$ cat config.mk
export PLATFORM = asap7
export DESIGN_NAME = pwm_multi_gen
export DESIGN_NICKNAME = d
export VERILOG_FILES = /design/src/rtl/pwm_pkg.sv /design/src/rtl/pwm_prescaler.sv /design/src/rtl/pwm_multi_gen.sv
export SDC_FILE = /design/constraint.sdc
export NUM_CORES = 1
export LEC_CHECK = 0
export BUFFER_PORTS_ARGS = -buffer_cell BUFx2_ASAP7_75t_R
export CAP_MARGIN = 20
export CORE_MARGIN = 2
export CORE_UTILIZATION = 60
export CORNER = WC
export DETAILED_ROUTE_END_ITERATION = 6
export PLACE_DENSITY = 0.83
export REMOVE_ABC_BUFFERS = 1
export SLEW_MARGIN = 25
export SYNTH_ARGS = -nofsm -noshare
export SYNTH_HDL_FRONTEND = slang
export SYNTH_SLANG_ARGS = --single-unit
$ cat constraint.sdc
# times in ps, capacitances in fF
create_clock -name clk -period 1465 [get_ports clk]
set_clock_uncertainty 5 [all_clocks]
set_input_delay 73.25 -clock clk [delete_from_list [all_inputs] [get_ports clk]]
set_output_delay 73.25 -clock clk [all_outputs]
set_load 3 [all_outputs]
$ cat src/rtl/pwm_pkg.sv
// Shared types and helpers for the multi-channel PWM generator.
package pwm_pkg;

  typedef enum logic {
    EDGE   = 1'b0,
    CENTER = 1'b1
  } count_mode_t;

  localparam int MAX_BUS_W = 1024;
  localparam int MAX_RES_W = 32;

  // Extract channel ch (res bits wide) from a packed duty bus, zero-extended.
  function automatic logic [MAX_RES_W-1:0] duty_slice(
    input logic [MAX_BUS_W-1:0] bus,
    input int                   ch,
    input int                   res
  );
    logic [MAX_BUS_W-1:0] shifted;
    logic [MAX_RES_W-1:0] mask;
    shifted = bus >> (ch * res);
    mask    = (res >= MAX_RES_W) ? '1 : ((MAX_RES_W'(1) << res) - MAX_RES_W'(1));
    return shifted[MAX_RES_W-1:0] & mask;
  endfunction

endpackage

$ cat src/rtl/pwm_prescaler.sv
// Shared clock-enable divider: tick once every prescale+1 cycles while enabled.
module pwm_prescaler #(
  parameter int PRESC_W = 16
) (
  input  logic               clk,
  input  logic               rst,
  input  logic               en,
  input  logic [PRESC_W-1:0] prescale,
  output logic               tick
);

  logic [PRESC_W-1:0] r_presc_cnt;
  logic               w_wrap;

  // prescale is live, so a lowered value must still wrap an already-higher count
  assign w_wrap = (r_presc_cnt >= prescale);
  assign tick   = en && w_wrap;

  always_ff @(posedge clk) begin
    if (rst || !en) begin
      r_presc_cnt <= '0;
    end else if (w_wrap) begin
      r_presc_cnt <= '0;
    end else begin
      r_presc_cnt <= r_presc_cnt + PRESC_W'(1);
    end
  end

endmodule

$ cat src/rtl/pwm_multi_gen.sv
// Multi-channel PWM generator: shared prescaler and period counter, edge or
// centre-aligned counting, shadowed period/mode/duty applied at period boundaries.
module pwm_multi_gen
  import pwm_pkg::*;
#(
  parameter int NCH     = 4,
  parameter int RES     = 8,
  parameter int PRESC_W = 16
) (
  input  logic               clk,
  input  logic               rst,
  input  logic               en,
  input  logic [PRESC_W-1:0] prescale,
  input  logic [RES-1:0]     period,
  input  logic               center_mode,
  input  logic [NCH*RES-1:0] duty,
  input  logic               duty_load,
  output logic [NCH-1:0]     pwm_out,
  output logic               period_tick,
  output logic               load_pending
);

  logic               w_tick;
  logic               w_boundary;
  logic [RES-1:0]     w_cnt_inc;
  logic [NCH-1:0]     w_cmp;

  logic [RES-1:0]     r_cnt;
  logic               r_dir_down;

  logic [RES-1:0]     r_period_sh;
  logic [RES-1:0]     r_period_act;
  count_mode_t        r_mode_sh;
  count_mode_t        r_mode_act;
  logic [NCH*RES-1:0] r_duty_sh;
  logic [NCH*RES-1:0] r_duty_act;
  logic               r_pending;

  logic [NCH-1:0]     r_pwm;
  logic               r_period_tick;

  pwm_prescaler #(
    .PRESC_W (PRESC_W)
  ) u_prescaler (
    .clk      (clk),
    .rst      (rst),
    .en       (en),
    .prescale (prescale),
    .tick     (w_tick)
  );

  assign w_cnt_inc = r_cnt + RES'(1);

  // A boundary is the tick on which the counter returns to 0.
  always_comb begin
    w_boundary = 1'b0;
    if (w_tick) begin
      if (r_period_act == '0) begin
        w_boundary = 1'b1;
      end else if (r_mode_act == EDGE) begin
        w_boundary = (r_cnt >= r_period_act);
      end else begin
        w_boundary = r_dir_down && (r_cnt == RES'(1));
      end
    end
  end

  // ---- stage 0: period counter and direction ----
  always_ff @(posedge clk) begin
    if (rst || !en) begin
      r_cnt      <= '0;
      r_dir_down <= 1'b0;
    end else if (w_tick) begin
      if (w_boundary) begin
        r_cnt      <= '0;
        r_dir_down <= 1'b0;
      end else if (r_mode_act == EDGE) begin
        r_cnt <= w_cnt_inc;
      end else if (!r_dir_down) begin
        r_cnt <= w_cnt_inc;
        if (w_cnt_inc >= r_period_act) begin
          r_dir_down <= 1'b1;
        end
      end else begin
        r_cnt <= r_cnt - RES'(1);
      end
    end
  end

  // ---- shadow / active register bank ----
  always_ff @(posedge clk) begin
    if (rst) begin
      r_period_sh  <= '0;
      r_period_act <= '0;
      r_mode_sh    <= EDGE;
      r_mode_act   <= EDGE;
      r_duty_sh    <= '0;
      r_duty_act   <= '0;
      r_pending    <= 1'b0;
    end else begin
      if (duty_load) begin
        r_period_sh <= period;
        r_mode_sh   <= count_mode_t'(center_mode);
        r_duty_sh   <= duty;
      end
      // While stopped there is no period to protect, so loads go straight through.
      if (!en || w_boundary) begin
        if (duty_load) begin
          r_period_act <= period;
          r_mode_act   <= count_mode_t'(center_mode);
          r_duty_act   <= duty;
        end else if (r_pending) begin
          r_period_act <= r_period_sh;
          r_mode_act   <= r_mode_sh;
          r_duty_act   <= r_duty_sh;
        end
        r_pending <= 1'b0;
      end else if (duty_load) begin
        r_pending <= 1'b1;
      end
    end
  end

  for (genvar g = 0; g < NCH; g++) begin : g_ch
    logic [RES-1:0] w_duty_ch;
    assign w_duty_ch = RES'(duty_slice(MAX_BUS_W'(r_duty_act), g, RES));
    assign w_cmp[g]  = (r_cnt < w_duty_ch);
  end

  // ---- stage 1: registered outputs ----
  always_ff @(posedge clk) begin
    if (rst) begin
      r_pwm         <= '0;
      r_period_tick <= 1'b0;
    end else begin
      r_pwm         <= en ? w_cmp : '0;
      r_period_tick <= w_boundary;
    end
  end

  assign pwm_out      = r_pwm;
  assign period_tick  = r_period_tick;
  assign load_pending = r_pending;

endmodule
# == Yosys cells after proc, flatten, opt, wreduce, memory -nomap -nowiden ==
# Index checks and enable logic that the tools add are counted.
# totals
regBits,113
input_bits,61
out_inout_bits,6
elab_cells,53
# op_classes
add_sub_neg,3
magnitude_cmp,7
eq_ne,1
mux,16
n_bitwise,1
reduce_logical,13
# ops
operator,count
$mux W32,2
$mux W8,5
$lt A8 B8 Y1,4
$add A16 B1 Y16 const B,1
$ge A16 B16 Y1,1
$ge A8 B8 Y1,2
$mux W1,9
$add A8 B1 Y8 const B,1
$eq A8 B1 Y1 const B,1
$logic_not A8 Y1,1
$sub A8 B1 Y8 const B,1
$reduce_or A2 Y1,3
$reduce_and A2 Y1,2
$reduce_bool A2 Y1,2
$logic_and A1 B1 Y1,2
$logic_or A1 B1 Y1,2
$logic_not A1 Y1,1
$not A1 Y1,1

# == Depth between registers and ports, before layout ==
# Gate-level depths: netlist of the first run.
# logic_depth
depth_word,7
mapped_depth,11
mapped_depth_nobuf,8

# == By module ==
# From an unflattened synthesis of the first run, not the netlist that was laid out.
# hier_totals
hier_cells,701
hier_area_um2,95.032
# by_module_without_submodules
module,n_inst,cells_each,area_per_inst_um2,seq_area_each_um2
pwm_multi_gen,1,599,80.788,28.285
pwm_prescaler,1,102,14.245,4.666

# == Least setup slack after synthesis of the first run ==
# OpenSTA, ideal clock, no wires.
# synth_path
path_type,reg2reg
startpoint,reg u_prescaler.r_presc_cnt[0]
endpoint,reg r_period_act[1]
setup_time_ps,28.3
arrival_time_ps,540.7
required_ps,1431.7
path_slack_ps,891.1
path_stages_with_launch,11
path_buffers,2
synth_period_minus_slack_ps,573.9
cell_sequence,DFFHQNx1 -> AO222x2 -> OA211x2 -> OR4x1 -> AO21x1 -> AO22x2 -> AO22x1 -> BUFx6f -> BUFx12f -> OAI21x1 -> OA21x2
# synth_via
elab_chain_cells,5
# synth_lines
element,line_no,text
"start, declared",pwm_prescaler.sv:12,logic [PRESC_W-1:0] r_presc_cnt;
"start signal, assigned",pwm_prescaler.sv:25,r_presc_cnt <= r_presc_cnt + PRESC_W'(1);
$ge A16 B16 Y1,pwm_prescaler.sv:16,assign w_wrap = (r_presc_cnt >= prescale);
$logic_and A1 B1 Y1,pwm_prescaler.sv:17,assign tick = en && w_wrap;
$mux W1,pwm_multi_gen.sv:57,if (w_tick) begin
$logic_or A1 B1 Y1,pwm_multi_gen.sv:107,if (!en || w_boundary) begin
$reduce_and A2 Y1 (no line),n/a,
"end signal, assigned",pwm_multi_gen.sv:109,r_period_act <= period;
"end signal, assigned",pwm_multi_gen.sv:113,r_period_act <= r_period_sh;
"end, declared",pwm_multi_gen.sv:32,logic [RES-1:0] r_period_act;
# No other way between the ends.
# A chain may end at the register's enable or synchronous reset.

# == Final worst setup path of the first run ==
# layout_path
startpoint,reg r_cnt[6]
endpoint,reg r_duty_act[28]
# layout_via
elab_chain_cells,7
elab_cells_between_ends,8
classes_between,1 x order compare; 1 x eq/ne; 3 x mux; 3 x reduce/logical
# layout_lines
element,line_no,text
"start, declared",pwm_multi_gen.sv:28,logic [RES-1:0] r_cnt;
"start signal, assigned",pwm_multi_gen.sv:78,r_cnt <= w_cnt_inc;
"start signal, assigned",pwm_multi_gen.sv:80,r_cnt <= w_cnt_inc;
"start signal, assigned",pwm_multi_gen.sv:85,r_cnt <= r_cnt - RES'(1);
"parallel branches: the longest is 2 deep, another holds $ge A8 B8 Y1",n/a,
$mux W1 (*),pwm_multi_gen.sv:60,end else if (r_mode_act == EDGE) begin
$mux W1 (*),pwm_multi_gen.sv:58,if (r_period_act == '0) begin
$mux W1 (*),pwm_multi_gen.sv:57,
$logic_or A1 B1 Y1 (*),pwm_multi_gen.sv:107,
$reduce_and A2 Y1 (no line) (*),n/a,
"end signal, assigned",pwm_multi_gen.sv:111,r_duty_act <= duty;
"end signal, assigned",pwm_multi_gen.sv:115,r_duty_act <= r_duty_sh;
"end, declared",pwm_multi_gen.sv:36,logic [NCH*RES-1:0] r_duty_act;
# Mark *: on every way between the ends.

==> results by group, run 1 <==
Run status
  • Outcome: finished, final reports clean

Global routing
  • Vias in the first global route: between 5,000 and 6,000
  • First-pass GRT wire length: around 2300 µm
  • Largest net degree at the start of global routing: between 60 and 70
  • GRT Overall Usage: between 7 and 8%
  • Global route overflow: 0

Setup path
  • Top cell by count, worst path: AO22x2
  • Buf+Inv Stages, Crit Path: 2
  • Worst-path fanout max: slightly above 60
  • CP Data Required Time: around 1600 ps
  • CP peak stage delay: ~130 ps
  • Worst reg-to-reg path cell count: 8
  • Critical Path Source Type: register
  • Critical Path AT: between 800 and 900 ps
  • Worst setup path category: register to register
  • Setup crit end kind: register
  • Worst R2R Setup Slack: 707 ps
  • Worst r2r dst: r_duty_act[28]
  • Slowest CP cell: BUFx5
  • Start of the worst register-to-register path: r_cnt[6]
  • Crit path cell chain: INVx1 -> OA211x2 -> AO21x1 -> AOI221x1 -> AO22x2 -> AO22x2 -> BUFx5 -> OA21x2
  • CP delay by family, top: compound AO/OA/AOI/OAI gates

Worst hold path
  • Origin of the worst min-delay path: duty_load
  • HP Class: primary input to register
  • Hold path depth: 3
  • Worst Hold End: load_pending

Cells and area
  • Finished Core Util: roughly 70%
  • Layout cell share with drive strength beyond 1: about half
  • Area Overhead vs Synth: 12.2%
  • Net count, final: 713
  • Antenna cells: 0

Clock network
  • Root buf cell: BUFx4
  • H-Tree Depth: 4
  • Insertion delay to the later sink of the worst-skew pair: around 120 ps
  • Clk pin slew, worst setup/hold paths: approximately 21 ps
  • # resized after CTS: 0
  • Clk sinks: about 110
  • TritonCTS Buffers: 17
  • Setup bufs post-CTS: 0
  • CTS tree: built
  • Maximum clock path buffer count: 2

Pwr
  • Pint: 155 µW
  • Clk pwr share: a little under half
  • Net switching power: about 46 µW
  • Leak: between 1000 and 1500 nW
  • Sequential Power Share: roughly 40%
  • Sw Share: around 23%
  • Combinational share of power: between 10% and 20%
  • VDD IR-drop max: 1.24 mV
  • Pwr Density: about 2200 mW/mm²

Timing
  • Final period utilization: roughly half
  • Slew headroom: between 20% and 30%
  • Max-slew violation count: 0
  • Setup total negative slack: 0 ps
  • Unrepaired setup endpoints after global routing: false
  • Hold Vio Cnt, Final: 0
  • Worst Max-Slew Pin Slew: approximately 230 ps
  • FMAX: 1320 MHz
  • Final setup vio count: 0
  • Post-layout min period: about 760 ps

Synth
  • Top-area cell type share of the netlist area: between 30% and 40%
  • Cell variety after synth: 36
  • Synth Area per Inst: 0.138 µm²
  • Top cells by area, synth: DFFHQNx1 40%, OAI21x1 6.9%, OA211x2 6.2%
  • Synth async-reset ratio: 0%
  • Yosys warning count: 1
  • Mapped Area: 82.8 µm²
  • Largest area contributor in the synthesized netlist: DFFHQNx1
  • Most frequent cell after synthesis: DFFHQNx1
  • Synthesized flop and latch total: about 110
  • Cells after synthesis: 600
  • Sequential fraction of the synthesis area: 39.8%
  • Synth Flop Type: DFFHQNx1
  • Top cells by instance count after synthesis: 113 x DFFHQNx1, 68 x BUFx2, 56 x NAND2x1

Flow run
  • Max cap viols: 0

Die
  • Core area: 132 µm²
  • I/O pin count: between 60 and 70
  • Die area: about 250 µm²
  • Die width: about 16 µm
  • Row count: 42
  • Effective utilization at floorplan: roughly 63%
  • Die height: ~16 µm

Drt
  • Routed len/inst: about 1.9 µm
  • DR vias: 5,310
  • Antenna viol nets, final: 0
  • DR iter-0 viols: between 150 and 200
  • Via density: between 7 and 8
  • Routed wire length: 1400 µm
  • Total iterations of the first detailed-routing run: 4
  • DR DRC count: 0

Placed design
  • Port bufs: 66
  • GPL Wtd Cong: approximately 0.58
  • DP HPWL: slightly above 1000 µm
repair_timing:
| item | CTS | global route |
|---|---|---|
| hold buffers | 42 | 0 |
| setup endpoints to repair | 0 | 0 |
| endpoints found under the hold margin | 42 | 0 |
power groups by stage:
| stage | clock, mW | combinational [mW] | sequential (mW) |
|---|---|---|---|
| 5_1_grt | 0.0976 | 0.0270 | 0.0828 |
| 2_1_floorplan | 0 | 0.0224 | 0.0840 |
| 3_5_place_dp | 0 | 0.0242 | 0.0846 |
| 4_1_cts | 0.0949 | 0.0258 | 0.0825 |
| 6_report | 0.0940 | 0.0258 | 0.0825 |
| 3_3_place_gp | 0 | 0.0237 | 0.0845 |
layer usage:
layer / wire, µm / vias up / part of all wire [%] / global-route usage (%)
M6: 0 / 0 / 0 / 0
M4: 96 / 57 / 6.8 / 2.50
M3: 681 / 221 / 49 / 13.8
M1: - / 2188 / - / -
M5: 79 / 0 / 5.6 / 3.34
M7: 0 / - / 0 / 0
M2: 547 / 2844 / 39 / 14.9
cell usage in the layout, fill, tap and decap left out, types with 3 or more instances in the layout:
| master | synthesis | final |
|---|---|---|
| AND2x2 | 16 | 16 |
| AND3x1 | 23 | 23 |
| AND5x1 | 3 | 3 |
| AO21x1 | 17 | 17 |
| AO221x1 | 6 | 6 |
| AO222x2 | 4 | 4 |
| AO22x1 | 7 | 6 |
| AO32x1 | 3 | 3 |
| AOI21x1 | 3 | 3 |
| BUFx10 | 0 | 18 |
| BUFx2 | 68 | 110 |
| BUFx24 | 0 | 3 |
| DFFHQNx1 | 113 | 113 |
| INVx1 | 26 | 24 |
| INVx3 | 0 | 4 |
| INVx5 | 0 | 3 |
| MAJx2 | 21 | 21 |
| NAND2x1 | 56 | 56 |
| NOR2x1 | 5 | 5 |
| OA211x2 | 44 | 44 |
| OA21x2 | 47 | 47 |
| OA22x2 | 6 | 6 |
| OAI21x1 | 49 | 49 |
| OR2x2 | 22 | 22 |
| OR3x1 | 14 | 14 |
| OR4x1 | 3 | 3 |
| XNOR2x2 | 18 | 18 |
| XOR2x2 | 3 | 3 |
layout make-up:
class                   count  area (µm²)
well taps                  84        2.45
repair buffers            111        8.15
fillers                   631        39.4
flip-flops and latches    113        33.0
inverters                  26        1.18
clock buffers              25        5.39
multi-input cells         383        42.1
clock inverters             7       0.642
kinds of logic after synthesis:
logic type,after synthesis,share of synthesized area (%)
flip-flops,113,39.8
AND/OR/NAND/NOR,145,15.6
AO/OA/AOI/OAI,196,27.9
buffers and inverters,104,9.33
adder cells (fa/ha/maj),21,3.33
XOR/XNOR,21,4.07
state kept, by name, summed over array words and instances, names as in the netlist:
register                 flops
load_pending                 1
period_tick                  1
pwm_out                      4
r_cnt                        8
r_dir_down                   1
r_duty_act                  32
r_duty_sh                   32
r_mode_act                   1
r_mode_sh                    1
r_period_act                 8
r_period_sh                  8
u_prescaler.r_presc_cnt     16
worst register-to-register path, delay by kind of cell (launching register included):
kind                   cells  stage delay, ps
buffers and inverters      2             212
flip-flops                 1             111
AO/OA/AOI/OAI              6             405
how the worst max path moves through the flow:
| stage | startpoint | endpoint | slack (ps) | depth (start not counted) |
|---|---|---|---|---|
| 2_1_floorplan | duty_load | r_duty_act[10] | 254 | 3 |
| 3_3_place_gp | r_cnt[6] | r_duty_act[5] | 737 | 8 |
| 3_5_place_dp | r_cnt[6] | r_duty_act[6] | 727 | 8 |
| 4_1_cts | r_cnt[6] | r_duty_act[5] | 726 | 8 |
| 5_1_grt | r_cnt[6] | r_duty_act[5] | 686 | 8 |
| 6_report | r_cnt[6] | r_duty_act[28] | 707 | 8 |
metrics by stage:
step | hold slack [ps] | worst slack, ps | std cells | power [mW] | cell area [µm²]
detailed placement | 85.8 | 727 | 675 | 0.109 | 83.8
global placement | 84.3 | 737 | 675 | 0.108 | 83.8
floorplan | 79.7 | 254 | 522 | 0.106 | 76.2
CTS | 15.1 | 726 | 749 | 0.203 | 92.9
finish | 14.2 | 707 | 749 | 0.202 | 92.9
global route | 7.98 | 686 | 749 | 0.207 | 92.9
Note: power is estimated with default switching activity, not from simulation.
==> run 2, diff against run 1 <==
--- a/config.mk
+++ b/config.mk
@@ -5,13 +5,14 @@
 export SDC_FILE = /design/constraint.sdc
 export NUM_CORES = 1
 export LEC_CHECK = 0
+export ABC_AREA = 1
 export BUFFER_PORTS_ARGS = -buffer_cell BUFx2_ASAP7_75t_R
 export CAP_MARGIN = 20
 export CORE_MARGIN = 2
 export CORE_UTILIZATION = 60
 export CORNER = WC
 export DETAILED_ROUTE_END_ITERATION = 6
-export PLACE_DENSITY = 0.83
+export PLACE_DENSITY = 0.82
 export REMOVE_ABC_BUFFERS = 1
 export SLEW_MARGIN = 25
 export SYNTH_ARGS = -nofsm -noshare
==> constraint.sdc (replaced) <==
# times in ps, capacitances in fF
create_clock -name clk -period 750 [get_ports clk]
set_clock_uncertainty 5 [all_clocks]
set_input_delay 37.5 -clock clk [delete_from_list [all_inputs] [get_ports clk]]
set_output_delay 37.5 -clock clk [all_outputs]
set_load 3 [all_outputs]
==> run 2 against run 1 <==
Net effect:
- count of clock-buffer cells in the layout is 2 higher
- critical path depth rose by 3
- sequential share of layout area decreased by 7.3 points
- setup slack got worse by 580 ps
- first-iteration DRC count is 30% lower
- largest cell class unchanged
==> results by group, run 2 <==
Run status
  • Outcome: finished, final reports clean (unchanged)

Pwr
  • Total power: 383 µW (was 202 µW)
  • Sw Share: 24.3% (was 22.7%)
  • VDD IR-drop max: 1.52 mV (was 1.24 mV)
  • Pint: 288 µW (was 155 µW)
  • Clk pwr share: 45.2% (was 46.5%)
  • Leak: 1380 nW (was 1120 nW)
  • Sequential Power Share: 39.6% (was 40.8%)
  • Pwr Density: 3270 mW/mm² (was 2180 mW/mm²)
  • Net switching power: 93.0 µW (was 45.9 µW)
  • Combinational share of power: 15.2% (was 12.7%)

Synth
  • Synth Area per Inst: 0.128 µm² (was 0.138 µm²)
  • Top-area cell type share of the netlist area: 32.5% (was 39.8%)
  • Synth Flop Type: DFFHQNx1 (unchanged)
  • Largest area contributor in the synthesized netlist: DFFHQNx1 (unchanged)
  • Most frequent cell after synthesis: DFFHQNx1 (unchanged)
  • Sequential fraction of the synthesis area: 32.5% (was 39.8%)
  • Cells after synthesis: 793 (was 600)
  • Synth async-reset ratio: 0% (unchanged)
  • Top cells by area, synth: DFFHQNx1 32%, OAI21x1 8.0%, AOI21x1 7.8% (was DFFHQNx1 40%, OAI21x1 6.9%, OA211x2 6.2%)
  • Top cells by instance count after synthesis: 113 x DFFHQNx1, 91 x INVx1, 87 x NOR2x1 (was 113 x DFFHQNx1, 68 x BUFx2, 56 x NAND2x1)
  • Cell variety after synth: 34 (was 36)
  • Synthesized flop and latch total: 113 (unchanged)
  • Yosys warning count: 1 (unchanged)
  • Mapped Area: 102 µm² (was 82.8 µm²)

Drt
  • Routed len/inst: 1.76 µm (was 1.87 µm)
  • DR DRC count: 0 (unchanged)
  • Routed wire length: 1810 µm (was 1400 µm)
  • Antenna viol nets, final: 0 (unchanged)
  • DR vias: 6,828 (was 5,310)
  • Total iterations of the first detailed-routing run: 3 (was 4)
  • Via density: 6.65 (was 7.09)
  • DR iter-0 viols: 119 (was 169)

Setup path
  • Worst r2r dst: r_duty_act[27] (was r_duty_act[28])
  • Critical Path AT: 709 ps (was 852 ps)
  • CP Data Required Time: 837 ps (was 1559 ps)
  • Worst-path fanout max: 24 (was 62)
  • Setup crit end kind: register (unchanged)
  • Worst setup path category: register to register (unchanged)
  • Critical Path Source Type: register (unchanged)
  • Start of the worst register-to-register path: r_cnt[6] (unchanged)
  • Worst R2R Setup Slack: 128 ps (was 707 ps)
  • Worst reg-to-reg path cell count: 11 (was 8)

Worst hold path
  • Worst Hold End: r_period_sh[5] (was load_pending)
  • HP Class: primary input to register (unchanged)
  • Hold path depth: 4 (was 3)
  • Origin of the worst min-delay path: period[5] (was duty_load)

Clock network
  • Clk pin slew, worst setup/hold paths: 20 ps (was 21 ps)
  • Insertion delay to the later sink of the worst-skew pair: 123 ps (was 125 ps)
  • H-Tree Depth: 4 (unchanged)
  • Maximum clock path buffer count: 2 (unchanged)
  • Clk sinks: 113 (unchanged)
  • Root buf cell: BUFx4 (unchanged)
  • Setup bufs post-CTS: 0 (unchanged)
  • CTS tree: built (unchanged)
  • TritonCTS Buffers: 17 (unchanged)

Timing
  • FMAX: 1610 MHz (was 1320 MHz)
  • Max-slew violation count: 0 (unchanged)
  • Final period utilization: 83.0% (was 51.8%)
  • Final setup vio count: 0 (unchanged)
  • Slew headroom: 24.4% (was 28.2%)
  • Hold Vio Cnt, Final: 0 (unchanged)
  • Setup total negative slack: 0 ps (unchanged)
  • Post-layout min period: 622 ps (was 758 ps)
  • Worst Max-Slew Pin Slew: 242 ps (was 230 ps)
  • Unrepaired setup endpoints after global routing: false (unchanged)

Flow run
  • Max cap viols: 0 (unchanged)

Placed design
  • DP HPWL: 1330 µm (was 1030 µm)
  • GPL Wtd Cong: 0.588 (was 0.576)
  • DP Cell Count: 918 (was 675)
  • Port bufs: 66 (unchanged)

Cells and area
  • Finished Core Util: 71.4% (was 70.2%)
  • Antenna cells: 0 (unchanged)
  • Post-layout instance count excluding filler cells: 1,026 (was 749)
  • Most common cell after layout, fill and taps aside: BUFx2 (was DFFHQNx1)
  • Top Registers: r_duty_act x32, r_duty_sh x32, u_prescaler.r_presc_cnt x16 (unchanged)
  • Net count, final: 980 (was 713)
  • Layout cell share with drive strength beyond 1: 30.2% (was 50.1%)
  • Fillers: 752 (was 631)
  • Area Overhead vs Synth: 15.2% (was 12.2%)
  • Most frequent cells in the layout: 146 x BUFx2, 113 x DFFHQNx1, 89 x INVx1 (was 113 x DFFHQNx1, 110 x BUFx2, 56 x NAND2x1)

Die
  • Die height: 17.0 µm (was 15.7 µm)
  • Effective utilization at floorplan: 62.0% (was 62.6%)
  • Die area: 289 µm² (was 248 µm²)
  • Die width: 17.0 µm (was 15.7 µm)
  • Core area: 164 µm² (was 132 µm²)
  • I/O pin count: 67 (unchanged)
  • Row count: 47 (was 42)

Global routing
  • Vias in the first global route: 6,645 (was 5,118)
  • First-pass GRT wire length: 3000 µm (was 2330 µm)
  • GRT Overall Usage: 7.81% (was 7.06%)
  • Largest net degree at the start of global routing: 61 (was 63)
  • Global route overflow: 0 (unchanged)
## run 2: cell types whose count changed after synthesis, sizes merged, moves of 21 or more
cell | previous run | this run
AOI21 | 3 | 68
BUF | 78 | 46
AND2 | 16 | 45
OA21 | 47 | 5
OAI21 | 49 | 70
INV | 26 | 94
OA211 | 44 | 0
NAND3 | 0 | 49
AO21 | 17 | 60
XOR2 | 3 | 25
NOR2 | 5 | 90
OR2 | 22 | 1
## run 2: cell type report
| cell class | count | area [µm²] | area share (%) |
|---|---|---|---|
| inverters | 94 | 4.20 | 3.59 |
| multi-input cells | 540 | 59.5 | 50.9 |
| repair buffers | 153 | 11.9 | 10.2 |
| clock buffers | 27 | 5.25 | 4.49 |
| well taps | 94 | 2.74 | 2.34 |
| flip-flops and latches | 113 | 33.0 | 28.2 |
| clock inverters | 5 | 0.365 | 0.312 |
## run 2: metal layers
metal	routed length, µm	global-route usage [%]	vias up
M2	686	16.0	3689
M6	0	0	0
M4	131	2.63	61
M3	924	16.5	248
M7	0	0	-
M1	-	-	2830
M5	65	2.66	0
## run 2: cells by family (layout without fill, tap and decap cells)
family	Yosys count	count (layout)	share of synthesized area, %
DFF	113	113	32.5
AOI/OAI and AO/OA	225	225	24.6
adders and majority gates	8	8	1.03
buffers and inverters	140	279	8.90
xor gates and xnor gates	27	27	4.34
and+or+nand+nor	280	280	28.7
## run 2: power by group through the flow
stage          registers [mW]  logic, mW  clock network (mW)
2_1_floorplan           0.155     0.0387                   0
3_3_place_gp            0.156     0.0506                   0
3_5_place_dp            0.156     0.0521                   0
4_1_cts                 0.151     0.0554               0.174
5_1_grt                 0.152     0.0612               0.180
6_report                0.151     0.0581               0.173
## run 2: worst max-delay path by stage
stage	slack [ps]	start	cells past startpoint	endpoint
after global placement	156	r_cnt[6]	11	r_duty_act[19]
after CTS	131	r_cnt[6]	11	r_duty_act[20]
final	128	r_cnt[6]	11	r_duty_act[27]
after detailed placement	137	r_cnt[6]	11	r_duty_act[20]
after global routing	105	r_cnt[6]	11	r_duty_act[27]
after floorplan	-26	r_cnt[2]	9	r_duty_act[0]
## run 2: timing repair
| action | 4_1_cts | 5_1_grt |
|---|---|---|
| endpoints found under the hold margin | 83 | 29 |
| gates resized for setup | 0 | 0 |
| hold buffers | 45 | 29 |
## run 2: critical path: stages (launching register included)
cell and delay [ps]:
DFFHQNx1 143, XNOR2x2 79, NAND2x1 33, OAI21x1 31, INVx2 18, OAI21x1 18, AOI21x1 27, NAND2x2 29
AOI21x1 24, BUFx2 107, OAI21x1 42, AOI21x1 21
## run 2: per-stage QoR
step / setup WS, ps / hold WS (ps) / cell area (µm²)
2_1_floorplan: -25.9 / 23.8 / 96.7
3_3_place_gp: 156 / 85.1 / 105
3_5_place_dp: 137 / 89.8 / 105
4_1_cts: 131 / 0.161 / 114
5_1_grt: 105 / 0.0828 / 117
6_report: 128 / 4.28 / 117
==> run 3, diff against run 2 <==
==> constraint.sdc (replaced) <==
# times in ps, capacitances in fF
create_clock -name clk -period 630 [get_ports clk]
set_clock_uncertainty 5 [all_clocks]
set_input_delay 31.5 -clock clk [delete_from_list [all_inputs] [get_ports clk]]
set_output_delay 31.5 -clock clk [all_outputs]
set_load 3 [all_outputs]
==> run 3 against run 2 <==
Net effect:
- setup slack got worse by 67 ps
- clock power increased by 33%
- maximum frequency increased by 9.3%
- critical path depth increased by 1
- sequential share of layout area decreased by 0.36 points
- register-to-register slack got worse by 67 ps
- non-clock buffer count increased by 17
- die area unchanged
- critical endpoint is now r_period_act[6]
==> results by group, run 3 (same netlist as run 2, synthesis figures left out) <==
Worst hold path
  • Hold path depth: 5 (was 4)
  • HP Class: primary input to register (unchanged)

Die
  • Die area: 289 µm² (unchanged)
  • Row count: 47 (unchanged)
  • Die height: 17.0 µm (unchanged)
  • Die width: 17.0 µm (unchanged)
  • Core area: 164 µm² (unchanged)
  • I/O pin count: 67 (unchanged)
  • Effective utilization at floorplan: 62.0% (unchanged)

Timing
  • Hold Vio Cnt, Final: 0 (unchanged)
  • Final period utilization: 90.4% (was 83.0%)
  • FMAX: 1760 MHz (was 1610 MHz)
  • Slew headroom: 30.1% (was 24.4%)
  • Unrepaired setup endpoints after global routing: false (unchanged)
  • Max-slew violation count: 0 (unchanged)
  • Final setup vio count: 0 (unchanged)
  • Worst Max-Slew Pin Slew: 224 ps (was 242 ps)
  • Post-layout min period: 570 ps (was 622 ps)

Drt
  • DR iter-0 viols: 136 (was 119)
  • Routed len/inst: 1.82 µm (was 1.76 µm)
  • Antenna viol nets, final: 0 (unchanged)
  • Via density: 6.70 (was 6.65)
  • Routed wire length: 1900 µm (was 1810 µm)
  • DR vias: 6,993 (was 6,828)
  • Total iterations of the first detailed-routing run: 4 (was 3)
  • DR DRC count: 0 (unchanged)

Cells and area
  • Most frequent cells in the layout: 166 x BUFx2, 113 x DFFHQNx1, 89 x INVx1 (was 146 x BUFx2, 113 x DFFHQNx1, 89 x INVx1)
  • Area Overhead vs Synth: 16.7% (was 15.2%)
  • Antenna cells: 0 (unchanged)
  • Most common cell after layout, fill and taps aside: BUFx2 (unchanged)
  • Post-layout instance count excluding filler cells: 1,043 (was 1,026)
  • Finished Core Util: 72.4% (was 71.4%)
  • Top Registers: r_duty_act x32, r_duty_sh x32, u_prescaler.r_presc_cnt x16 (unchanged)
  • Fillers: 809 (was 752)
  • Layout cell share with drive strength beyond 1: 31.4% (was 30.2%)
  • Net count, final: 997 (was 980)

Setup path
  • CP Data Required Time: 727 ps (was 837 ps)
  • Worst-path fanout max: 41 (was 24)
  • Worst reg-to-reg path cell count: 12 (was 11)
  • Critical Path AT: 667 ps (was 709 ps)
  • Setup crit end kind: register (unchanged)
  • Worst setup path category: register to register (unchanged)
  • Critical Path Source Type: register (unchanged)

Clock network
  • Insertion delay to the later sink of the worst-skew pair: 124 ps (was 123 ps)
  • Setup bufs post-CTS: 0 (unchanged)
  • Root buf cell: BUFx4 (unchanged)
  • H-Tree Depth: 4 (unchanged)
  • TritonCTS Buffers: 17 (unchanged)
  • # resized after CTS: 0 (unchanged)
  • Post-CTS Hold Buffers: 86 (was 45)
  • CTS tree: built (unchanged)
  • Maximum clock path buffer count: 2 (unchanged)
  • Clk sinks: 113 (unchanged)
  • Clk pin slew, worst setup/hold paths: 21 ps (was 20 ps)

Global routing
  • GRT Overall Usage: 8.18% (was 7.81%)
  • Vias in the first global route: 6,777 (was 6,645)
  • First-pass GRT wire length: 3100 µm (was 3000 µm)
  • Global route overflow: 0 (unchanged)
  • Largest net degree at the start of global routing: 60 (was 61)

Pwr
  • VDD IR-drop max: 1.95 mV (was 1.52 mV)
  • Leak: 1410 nW (was 1380 nW)
  • Pwr Density: 4050 mW/mm² (was 3270 mW/mm²)
  • Total power: 480 µW (was 383 µW)

Placed design
  • GPL Wtd Cong: 0.575 (was 0.588)
  • DP HPWL: 1380 µm (was 1330 µm)
  • DP Cell Count: 925 (was 918)
  • Port bufs: 66 (unchanged)

Flow run
  • Max cap viols: 0 (unchanged)

Run status
  • Outcome: finished, final reports clean (unchanged)
## run 3: cell count changes in the layout (fill, tap and decap cells not counted), sizes merged
cell	delta
INV	-3
BUF	+20
## run 3: worst paths after layout
check,from,endpoint,slack (ps)
setup / recovery,u_prescaler.r_presc_cnt[11],r_period_act[6],60
hold / removal,duty[12],r_duty_sh[12],21
hold reg to reg,u_prescaler.r_presc_cnt[15],u_prescaler.r_presc_cnt[15],89
setup reg to reg,u_prescaler.r_presc_cnt[11],r_period_act[6],60
## run 3: worst max-delay path: stages (launching register included)
cell	delay, ps
DFFHQNx1	112
XOR2x1	55
NAND2x1	33
INVx1	26
NAND2x1	26
NAND2x1	17
AOI21x1	27
AOI21x1	50
AOI21x1	32
BUFx6f	71
OAI21x1	33
AOI21x1	20
BUFx2	36
## run 3: layer usage
layer	global-route usage, %	vias to the layer above	wire [µm]
M2	16.7	3784	692
M5	2.69	0	68
M7	0	-	0
M1	-	2864	-
M3	17.7	285	995
M4	2.43	60	141
M6	0	0	0
## run 3: report_power, final
part / switching [mW] / total, mW / internal (mW)
sequential: 0.00384 / 0.180 / 0.176
combinational: 0.0376 / 0.0690 / 0.0305
clock: 0.0701 / 0.230 / 0.160
## run 3: area by class of cell
type / count / area [µm²] / share of cell area (%)
sequential: 113 / 33.0 / 27.8
clock inverter: 2 / 0.175 / 0.148
clock buffer: 30 / 6.15 / 5.19
inverter: 94 / 4.20 / 3.54
multi-input combinational: 540 / 59.5 / 50.2
timing repair buffer: 170 / 12.7 / 10.8
tap: 94 / 2.74 / 2.31
## run 3: through the flow
stage	worst slack (ps)	hold WS (ps)	setup TNS (ps)	instance area (µm²)
after floorplan	-146	17.8	-5981	96.7
after global placement	87.5	85.9	0	106
after detailed placement	86.7	88.3	0	106
after CTS	66.2	18.7	0	119
after global routing	42.0	16.8	0	119
final	60.4	21.1	0	119
